$ cat config.mk
export PLATFORM = ihp-sg13g2
export DESIGN_NAME = regfile_port_arbiter
export DESIGN_NICKNAME = d
export VERILOG_FILES = /design/src/rtl/regfile_port_arbiter.sv
export SDC_FILE = /design/constraint.sdc
export NUM_CORES = 1
export LEC_CHECK = 0
export ABC_AREA = 1
export CAP_MARGIN = 10
export CELL_PAD_IN_SITES_DETAIL_PLACEMENT = 0
export CELL_PAD_IN_SITES_GLOBAL_PLACEMENT = 1
export CORE_AREA = 20 20 110 122
export CTS_CLUSTER_DIAMETER = 30
export DETAILED_ROUTE_END_ITERATION = 12
export DIE_AREA = 0 0 130 142
export DONT_BUFFER_PORTS = 1
export PLACE_DENSITY_LB_ADDON = 0.1
export SLEW_MARGIN = 20
export SYNTH_ARGS = -nofsm -noshare
export SYNTH_HDL_FRONTEND = slang
export SYNTH_SLANG_ARGS = --single-unit
$ cat constraint.sdc
create_clock -name clk -period 4.1 [get_ports clk]
set_clock_uncertainty 0.2 [all_clocks]
set_input_delay 1.23 -clock clk [delete_from_list [all_inputs] [get_ports clk]]
set_output_delay 1.23 -clock clk [all_outputs]
set_load 0.005 [all_outputs]
$ cat src/rtl/regfile_port_arbiter.sv
`default_nettype none
// ============================================================================
//  Module   : regfile_port_arbiter
//  Purpose  : Round-robin arbiter sharing one register-file read port among
//             NREQ requesters, with a two-stage read pipeline and forwarding.
//  Revision : 1.0  initial release
// ============================================================================
module regfile_port_arbiter #(
    parameter int NREQ   = 3,
    parameter int DATA_W = 32,
    parameter int ADDR_W = 5
) (
    input  logic                     clk,
    input  logic                     rst_n,
    input  logic [NREQ-1:0]          req_valid,
    input  logic [NREQ*ADDR_W-1:0]   req_addr,
    output logic [NREQ-1:0]          req_ready,
    input  logic                     hold,
    output logic [ADDR_W-1:0]        rf_sel,
    input  logic [DATA_W-1:0]        rf_data,
    input  logic                     wr_en,
    input  logic [ADDR_W-1:0]        wr_addr,
    input  logic [DATA_W-1:0]        wr_data,
    output logic [NREQ-1:0]          rsp_valid,
    output logic [DATA_W-1:0]        rsp_data,
    output logic                     busy
);

    localparam int IDX_W = (NREQ > 1) ? $clog2(NREQ) : 1;

    logic [IDX_W-1:0]  rr_ptr_q, rr_ptr_d;
    logic [ADDR_W-1:0] sel_q, sel_d;
    logic [IDX_W-1:0]  own_a_q, own_a_d;
    logic              vld_a_q, vld_a_d;
    logic [NREQ-1:0]   rsp_valid_q, rsp_valid_d;
    logic [DATA_W-1:0] rsp_data_q, rsp_data_d;

    logic              w_accept;
    logic [IDX_W-1:0]  w_win;
    logic [IDX_W:0]    w_sum;
    logic [IDX_W-1:0]  w_idx;
    logic [DATA_W-1:0] w_rd_data;

    // Search upward from rr_ptr, wrapping modulo NREQ; first valid wins.
    always_comb begin
        w_accept = 1'b0;
        w_win    = '0;
        w_sum    = '0;
        w_idx    = '0;
        if (!hold) begin
            for (int k = 0; k < NREQ; k++) begin
                w_sum = {1'b0, rr_ptr_q} + (IDX_W+1)'(k);
                if (w_sum >= (IDX_W+1)'(NREQ)) begin
                    w_sum = w_sum - (IDX_W+1)'(NREQ);
                end
                w_idx = w_sum[IDX_W-1:0];
                if (!w_accept && req_valid[w_idx]) begin
                    w_accept = 1'b1;
                    w_win    = w_idx;
                end
            end
        end
        req_ready = w_accept ? (NREQ'(1) << w_win) : '0;
    end

    // x0 always reads zero; a same-cycle write to the selected register wins over the mux.
    always_comb begin
        if (sel_q == '0) begin
            w_rd_data = '0;
        end else if (wr_en && (wr_addr == sel_q)) begin
            w_rd_data = wr_data;
        end else begin
            w_rd_data = rf_data;
        end
    end

    always_comb begin
        rr_ptr_d    = rr_ptr_q;
        sel_d       = sel_q;
        own_a_d     = own_a_q;
        vld_a_d     = vld_a_q;
        rsp_valid_d = rsp_valid_q;
        rsp_data_d  = rsp_data_q;
        if (!hold) begin
            vld_a_d = w_accept;
            if (w_accept) begin
                sel_d    = req_addr[w_win*ADDR_W +: ADDR_W];
                own_a_d  = w_win;
                rr_ptr_d = (w_win == IDX_W'(NREQ-1)) ? '0 : w_win + 1'b1;
            end
            rsp_valid_d = vld_a_q ? (NREQ'(1) << own_a_q) : '0;
            rsp_data_d  = w_rd_data;
        end
    end

    always_ff @(posedge clk or negedge rst_n) begin
        if (!rst_n) begin
            rr_ptr_q    <= '0;
            sel_q       <= '0;
            own_a_q     <= '0;
            vld_a_q     <= 1'b0;
            rsp_valid_q <= '0;
            rsp_data_q  <= '0;
        end else begin
            rr_ptr_q    <= rr_ptr_d;
            sel_q       <= sel_d;
            own_a_q     <= own_a_d;
            vld_a_q     <= vld_a_d;
            rsp_valid_q <= rsp_valid_d;
            rsp_data_q  <= rsp_data_d;
        end
    end

    assign rf_sel    = sel_q;
    assign rsp_valid = rsp_valid_q;
    assign rsp_data  = rsp_data_q;
    assign busy      = vld_a_q | (|rsp_valid_q);

endmodule
`default_nettype wire
==> results.py, run 1 <==
metrics = {
    "run_status": {
        "result_of_the_run": "finished clean",
    },
    "worst_setup_path": {
        "critical-path-slowest-cell": "nor3_1",
        "worstSetupEndpointType": "output port",
        "rrSetupSlack_ps": 2260,
        "worst_endpoint_data_arrival_time_ps": 1760,
        "cp_peak_stage_delay_ps": 170,
        "timing.critical_path.cells": "inv_1 -> nor2_2 -> nor2_2 -> nor2b_1 -> nor2b_2 -> nand2_2 -> nor3_1",
        "worstPathMaxFanout": 4,
        "worst_path_most_repeated_cell": "nor2_2",
        "cp.required_ps": 2670,
        "worstSetupPathType": "in -> out",
        "critPathLaunchType": "primary input",
    },
    "routing": {
        "dr.pass1.iters": 4,
        "wl_um": 10200,
        "via_per_inst": 6.27,
        "via_count": 1926,
        "first_iter_violations": 56,
        "avgRoutedWirePerCell_um": 33.2,
        "drtAntennaViolNets": 0,
        "drc_errors": 0,
    },
    "logic_synthesis": {
        "post_synth_inst_count": 293,
        "net_count_of_the_mapped_netlist": 384,
        "ys_warn_count": 1,
        "ys_seq_elements": 44,
        "most_used_standard_cells_in_the_synthesized_netlist": "o21ai_1, nand2_1, nor2_1",
        "synth.area.top_cells": "dfrbpq_1, o21ai_1, nand2_1, nor2_1, nand2_2",
        "syn_area_per_cell_um2": 14.5,
        "syn_area_mm2": 0.00425,
        "synth_top_cell_area_share": 0.507,
        "synth.most_common_cell": "o21ai_1",
        "synth_flop_cell": "dfrbpq_1",
        "synth_largest_area_cell": "dfrbpq_1",
        "share_of_the_yosys_chip_area_belonging_to_registers": 0.507,
        "netlist-cell-type-count": 25,
    },
    "sta": {
        "final-setup-viol-count": 0,
        "slew-limit-headroom": 0.900,
        "period_share": 0.778,
        "worstMarginPinSlew_ps": 251,
        "final-hold-violation-count": 0,
        "number_of_pins_with_negative_max_slew_slack_in_the_final_report": 0,
        "period_needed_ps": 3190,
        "achievable-frequency_mhz": 313,
        "final_critical_path_setup_slack_ps": 908,
        "rsz0062_at_grt": "false",
        "totalNegativeSetupSlack_ps": 0,
        "fanout_violations": 0,
    },
    "power_and_ir_drop": {
        "power.net_switching_uw": 310,
        "pwr-share-clk": 0.150,
        "p_sw_frac": 0.257,
        "max-vdd-ir-drop_mv": 1.08,
        "power.share.combinational": 0.196,
        "internal_power_summed_over_all_cells_uw": 894,
        "p_leak_uw": 0.291,
        "portion_of_total_power_attributed_to_sequential_cells": 0.654,
        "power.density_mw_per_mm2": 275,
    },
    "cts": {
        "postCtsHoldBufs": 0,
        "cts-buffers-inserted": 9,
        "ctsHtreeMaxLevel": 3,
        "tritoncts": "built",
        "post_cts.repair.setup_buffers": 0,
        "insertion_delay_ps": 230,
        "clock-sinks": 44,
        "clock_tree.buffer_depth": 2,
        "clk_pin_slew_ps": 50,
        "clock_tree.root_cell": "buf_4",
        "cts_resized": 0,
    },
    "die": {
        "start_util": 0.482,
        "die_x_um": 130,
        "taps": 0,
        "coreArea_mm2": 0.00882,
        "rows": 26,
        "die_y_um": 142,
        "num_ports": 135,
        "die-area_mm2": 0.0185,
    },
    "finish": {
        "final_nets": 396,
        "area_delta_synth_final_pct": 3.07,
        "diodes": 0,
        "layout.filler_cells": 539,
        "drive_above_1_share": 0.0912,
    },
    "global_routing": {
        "grt_first_pass_wirelength_um": 14900,
        "use_metal3": 0.120,
        "grt_start_max_net_pins": 45,
        "gr-max-usage-layer": "Metal2",
        "globalRouteTotalUtil": 0.0757,
        "grt_pass1_vias": 2056,
        "groute.layer.metal4.usage": 0,
        "gr-usage-metal2": 0.193,
        "grt-ovfl-total": 0,
        "grt_antenna_before_repair": 0,
    },
    "placement": {
        "dp.final_hpwl_um": 8130,
        "count_of_port_buffers_added_during_placement": 0,
        "gp_congestion": 0.579,
        "place_worst_setup_slack_ps": 889,
    },
    "run": {
        "max-cap-violations": 0,
    },
    "hold_path": {
        "hold_path_class": "reg -> reg",
    },
}
==> final timing paths <==
path / from / cells after the start / endpoint
worst max-delay path: req_valid[1] / 7 / req_ready[0]
worst min-delay path: vld_a_q / 2 / rsp_valid[1]
worst max register to register: rf_sel[3] / 10 / rsp_data[30]
worst min register to register: vld_a_q / 2 / rsp_valid[1]
max in group asynchronous: rst_n / 0 / rf_sel[4]
min in group asynchronous: rst_n / 0 / rsp_data[19]
==> worst max-delay path, delay by kind of cell <==
kind	cells	cell delay [ps]
buffers and inverters	1	50
and+or+nand+nor	6	480
==> per-stage QoR <==
stage	utilization	area, um^2	power (uW)	instances	hold slack (ps)
floorplan	-	4250	964	293	71.3
global placement	0.480	4230	1030	294	86.7
detailed placement	0.480	4230	1030	294	91.8
CTS	0.497	4380	1210	307	107
global route	0.497	4380	1270	307	127
finish	0.497	4380	1200	307	99.5
==> cell families after synthesis <==
logic type | after synthesis | share of synthesized area
flip-flops | 44 | 0.507
AND/OR/NAND/NOR | 131 | 0.247
AO/OA/AOI/OAI | 82 | 0.178
XOR/XNOR | 3 | 0.0102
buffers and inverters | 33 | 0.0576
==> sequential cells by signal, indices dropped and copies added, names as in the netlist <==
signal,cells
vld_a_q,1
rsp_valid,3
own_a_q,2
rr_ptr_q,1
rsp_data,32
rf_sel,5
==> placed cells by master (no fill, tap or decap), drive strengths merged <==
master  synthesis  layout
xor2            2       2
nor4            1       1
a21oi           4       4
dfrbpq         44      44
xnor2           1       1
nor2b           4       4
nand4           1       1
nand2          59      59
nor2           50      50
inv            19      23
buf            14      24
nand3b          1       1
a21o            2       2
a22oi           3       3
o21ai          73      73
nand2b          4       4
nor3            2       2
nand3           9       9
==> power by group through the flow <==
stage	clock [uW]	sequential, uW	combinational, uW
after floorplan	0	768	196
after global placement	0	798	233
after detailed placement	0	799	235
after CTS	184	792	236
after global routing	199	800	268
final	181	787	236
==> metal layers <==
metal   vias to the layer above  wire, um
Metal5                        -         0
Metal4                        0        87
Metal3                       17      4680
Metal2                      886      5420
Metal1                     1023         -
==> area by class of cell <==
class | instances | area, um^2 | area share
clock buffers | 9 | 131 | 0.0298
clock inverters | 4 | 21.8 | 0.00497
inverters | 19 | 114 | 0.0261
multi-input cells | 216 | 1850 | 0.423
flip-flops and latches | 44 | 2160 | 0.492
repair buffers | 15 | 109 | 0.0248
Power figures use the tool's default switching activity.
==> run 2, diff against run 1 <==
--- a/config.mk
+++ b/config.mk
@@ -5,14 +5,14 @@
 export SDC_FILE = /design/constraint.sdc
 export NUM_CORES = 1
 export LEC_CHECK = 0
-export ABC_AREA = 1
+export ABC_AREA = 0
 export CAP_MARGIN = 10
 export CELL_PAD_IN_SITES_DETAIL_PLACEMENT = 0
 export CELL_PAD_IN_SITES_GLOBAL_PLACEMENT = 1
-export CORE_AREA = 20 20 110 122
+export CORE_AREA = 20 20 115 127
 export CTS_CLUSTER_DIAMETER = 30
 export DETAILED_ROUTE_END_ITERATION = 12
-export DIE_AREA = 0 0 130 142
+export DIE_AREA = 0 0 135 147
 export DONT_BUFFER_PORTS = 1
 export PLACE_DENSITY_LB_ADDON = 0.1
 export SLEW_MARGIN = 20
==> constraint.sdc (replaced) <==
create_clock -name clk -period 3 [get_ports clk]
set_clock_uncertainty 0.2 [all_clocks]
set_input_delay 0.9 -clock clk [delete_from_list [all_inputs] [get_ports clk]]
set_output_delay 0.9 -clock clk [all_outputs]
set_load 0.005 [all_outputs]
==> run 2 against run 1 <==
Non-clock buffer count grew 4; setup slack lost 360 ps; critical path depth decreased by 4; hold slack improved by 19 ps; critical endpoint is now req_ready[2].
==> results.py, run 2 <==
metrics = {
    "cts": {
        "post_cts.repair.setup_buffers": 0,
        "ctsHtreeMaxLevel": 3,
        "postCtsHoldBufs": 0,
        "clk_pin_slew_ps": 40,
        "clock-sinks": 44,
        "clock_tree.buffer_depth": 2,
        "insertion_delay_ps": 230,
        "cts_resized": 0,
        "clock_tree.root_cell": "buf_4",
        "tritoncts": "built",
        "cts-buffers-inserted": 9,
    },
    "global_routing": {
        "grt_antenna_before_repair": 0,
        "grt_start_max_net_pins": 45,
        "globalRouteTotalUtil": 0.0705,
        "grt-ovfl-total": 0,
        "grt_first_pass_wirelength_um": 14700,
        "grt_pass1_vias": 1971,
    },
    "die": {
        "die-area_mm2": 0.0198,
        "rows": 27,
        "taps": 0,
        "die_y_um": 147,
        "die_x_um": 135,
        "start_util": 0.459,
        "coreArea_mm2": 0.00965,
        "num_ports": 135,
    },
    "sta": {
        "final_critical_path_setup_slack_ps": 546,
        "period_share": 0.818,
        "period_needed_ps": 2450,
        "number_of_pins_with_negative_max_slew_slack_in_the_final_report": 0,
        "slew-limit-headroom": 0.855,
        "achievable-frequency_mhz": 407,
        "final-setup-viol-count": 0,
        "rsz0062_at_grt": "false",
        "final-hold-violation-count": 0,
        "worstMarginPinSlew_ps": 364,
        "fanout_violations": 0,
        "totalNegativeSetupSlack_ps": 0,
    },
    "finish": {
        "drive_above_1_share": 0.0502,
        "post-route-util": 0.449,
        "largest_reg_flops": 32,
        "area_delta_synth_final_pct": -2.17,
        "finish.cell_count_without_fillers": 279,
        "mostFrequentLayoutCell": "nand3_1",
        "layout.cells.most_common_list": "nand3_1, dfrbpq_1, nand2_1, buf_1, inv_1",
        "final_nets": 368,
        "diodes": 0,
    },
    "worst_setup_path": {
        "worstPathMaxFanout": 6,
        "worst_endpoint_data_arrival_time_ps": 1350,
        "rrSetupSlack_ps": 1400,
        "critPathLaunchType": "primary input",
        "cp.required_ps": 1900,
        "worstSetupPathType": "in -> out",
        "worstSetupEndpointType": "output port",
    },
    "routing": {
        "avgRoutedWirePerCell_um": 35.8,
        "drtAntennaViolNets": 0,
        "via_count": 1810,
        "via_per_inst": 6.49,
        "drc_errors": 0,
        "wl_um": 9980,
        "first_iter_violations": 101,
        "dr.pass1.iters": 4,
    },
    "logic_synthesis": {
        "synth_largest_area_cell": "dfrbpq_1",
        "most_used_standard_cells_in_the_synthesized_netlist": "nand3_1, dfrbpq_1, nand2_1",
        "ys_seq_elements": 44,
        "syn_area_per_cell_um2": 16.5,
        "synth_top_cell_area_share": 0.487,
        "syn_area_mm2": 0.00443,
        "synth.most_common_cell": "nand3_1",
        "synth_flop_cell": "dfrbpq_1",
        "post_synth_inst_count": 269,
        "ys_warn_count": 1,
        "share_of_the_yosys_chip_area_belonging_to_registers": 0.487,
        "synth.area.top_cells": "dfrbpq_1, nand3_1, nand2_1, buf_16, buf_8",
        "netlist-cell-type-count": 29,
        "net_count_of_the_mapped_netlist": 360,
    },
    "placement": {
        "dp.final_hpwl_um": 7940,
        "place_worst_setup_slack_ps": 511,
        "count_of_port_buffers_added_during_placement": 0,
        "place.detailed.instances": 266,
        "gp_congestion": 0.589,
    },
    "power_and_ir_drop": {
        "max-vdd-ir-drop_mv": 1.54,
        "power.density_mw_per_mm2": 298,
        "p_leak_uw": 0.347,
    },
    "hold_path": {
        "hold_path_class": "reg -> reg",
    },
    "run_status": {
        "result_of_the_run": "finished clean",
    },
    "run": {
        "max-cap-violations": 0,
    },
}
run 2: cell types whose count changed after synthesis, moves of 5 or more:
cell     change
nand2_1      -9
inv_1        -5
a21o_1       +7
nor2_1      -46
o21ai_1     -66
nand3_1     +89
nand2_2     -11
buf_8        +5
run 2: metal layers:
metal,GRT usage,vias to the layer above,wire (um)
Metal1,-,986,-
Metal2,0.169,800,5050
Metal3,0.118,24,4780
Metal4,0,0,139
Metal5,0,-,0
run 2: area by class of cell:
class,instances,area [um^2]
fill,600,5320
clock inverter,4,21.8
inverter,10,54.4
timing repair buffer,19,140
clock buffer,9,131
multi-input combinational,193,1830
sequential,44,2160
run 2: worst max-delay path: stages:
cell	delay, ps
a21oi_1	50
o21ai_1	270
inv_1	130
run 2: stage by stage:
step / total power, uW / area [um^2] / hold WS (ps)
floorplan: 1040 / 4430 / 83.7
global placement: 1060 / 4180 / 114
detailed placement: 1060 / 4180 / 118
CTS: 1310 / 4330 / 132
global route: 1350 / 4330 / 149
finish: 1290 / 4330 / 118
run 2: worst paths after layout:
kind                              start      endpoint  cells past startpoint
max in group asynchronous         rst_n  rsp_data[30]                      0
hold / removal             rsp_data[26]  rsp_data[26]                      2
setup / recovery           req_valid[0]  req_ready[2]                      3
setup reg to reg              rf_sel[1]   rsp_data[3]                      7
hold reg to reg            rsp_data[26]  rsp_data[26]                      2
min in group asynchronous         rst_n  rsp_data[17]                      0
run 2: kinds of logic (layout without fill, tap and decap cells):
family,Yosys count,count (layout),share of synthesized area
simple gates,159,159,0.320
flops,44,44,0.487
buf+inv,32,42,0.100
compound gates,26,26,0.0644
xor+xnor,5,5,0.0164
mux,3,3,0.0123
run 2: power breakdown:
part | switching, uW | internal, uW | total (uW)
combinational | 58.8 | 55.0 | 114
sequential | 47.8 | 886 | 934
clock | 130 | 114 | 245
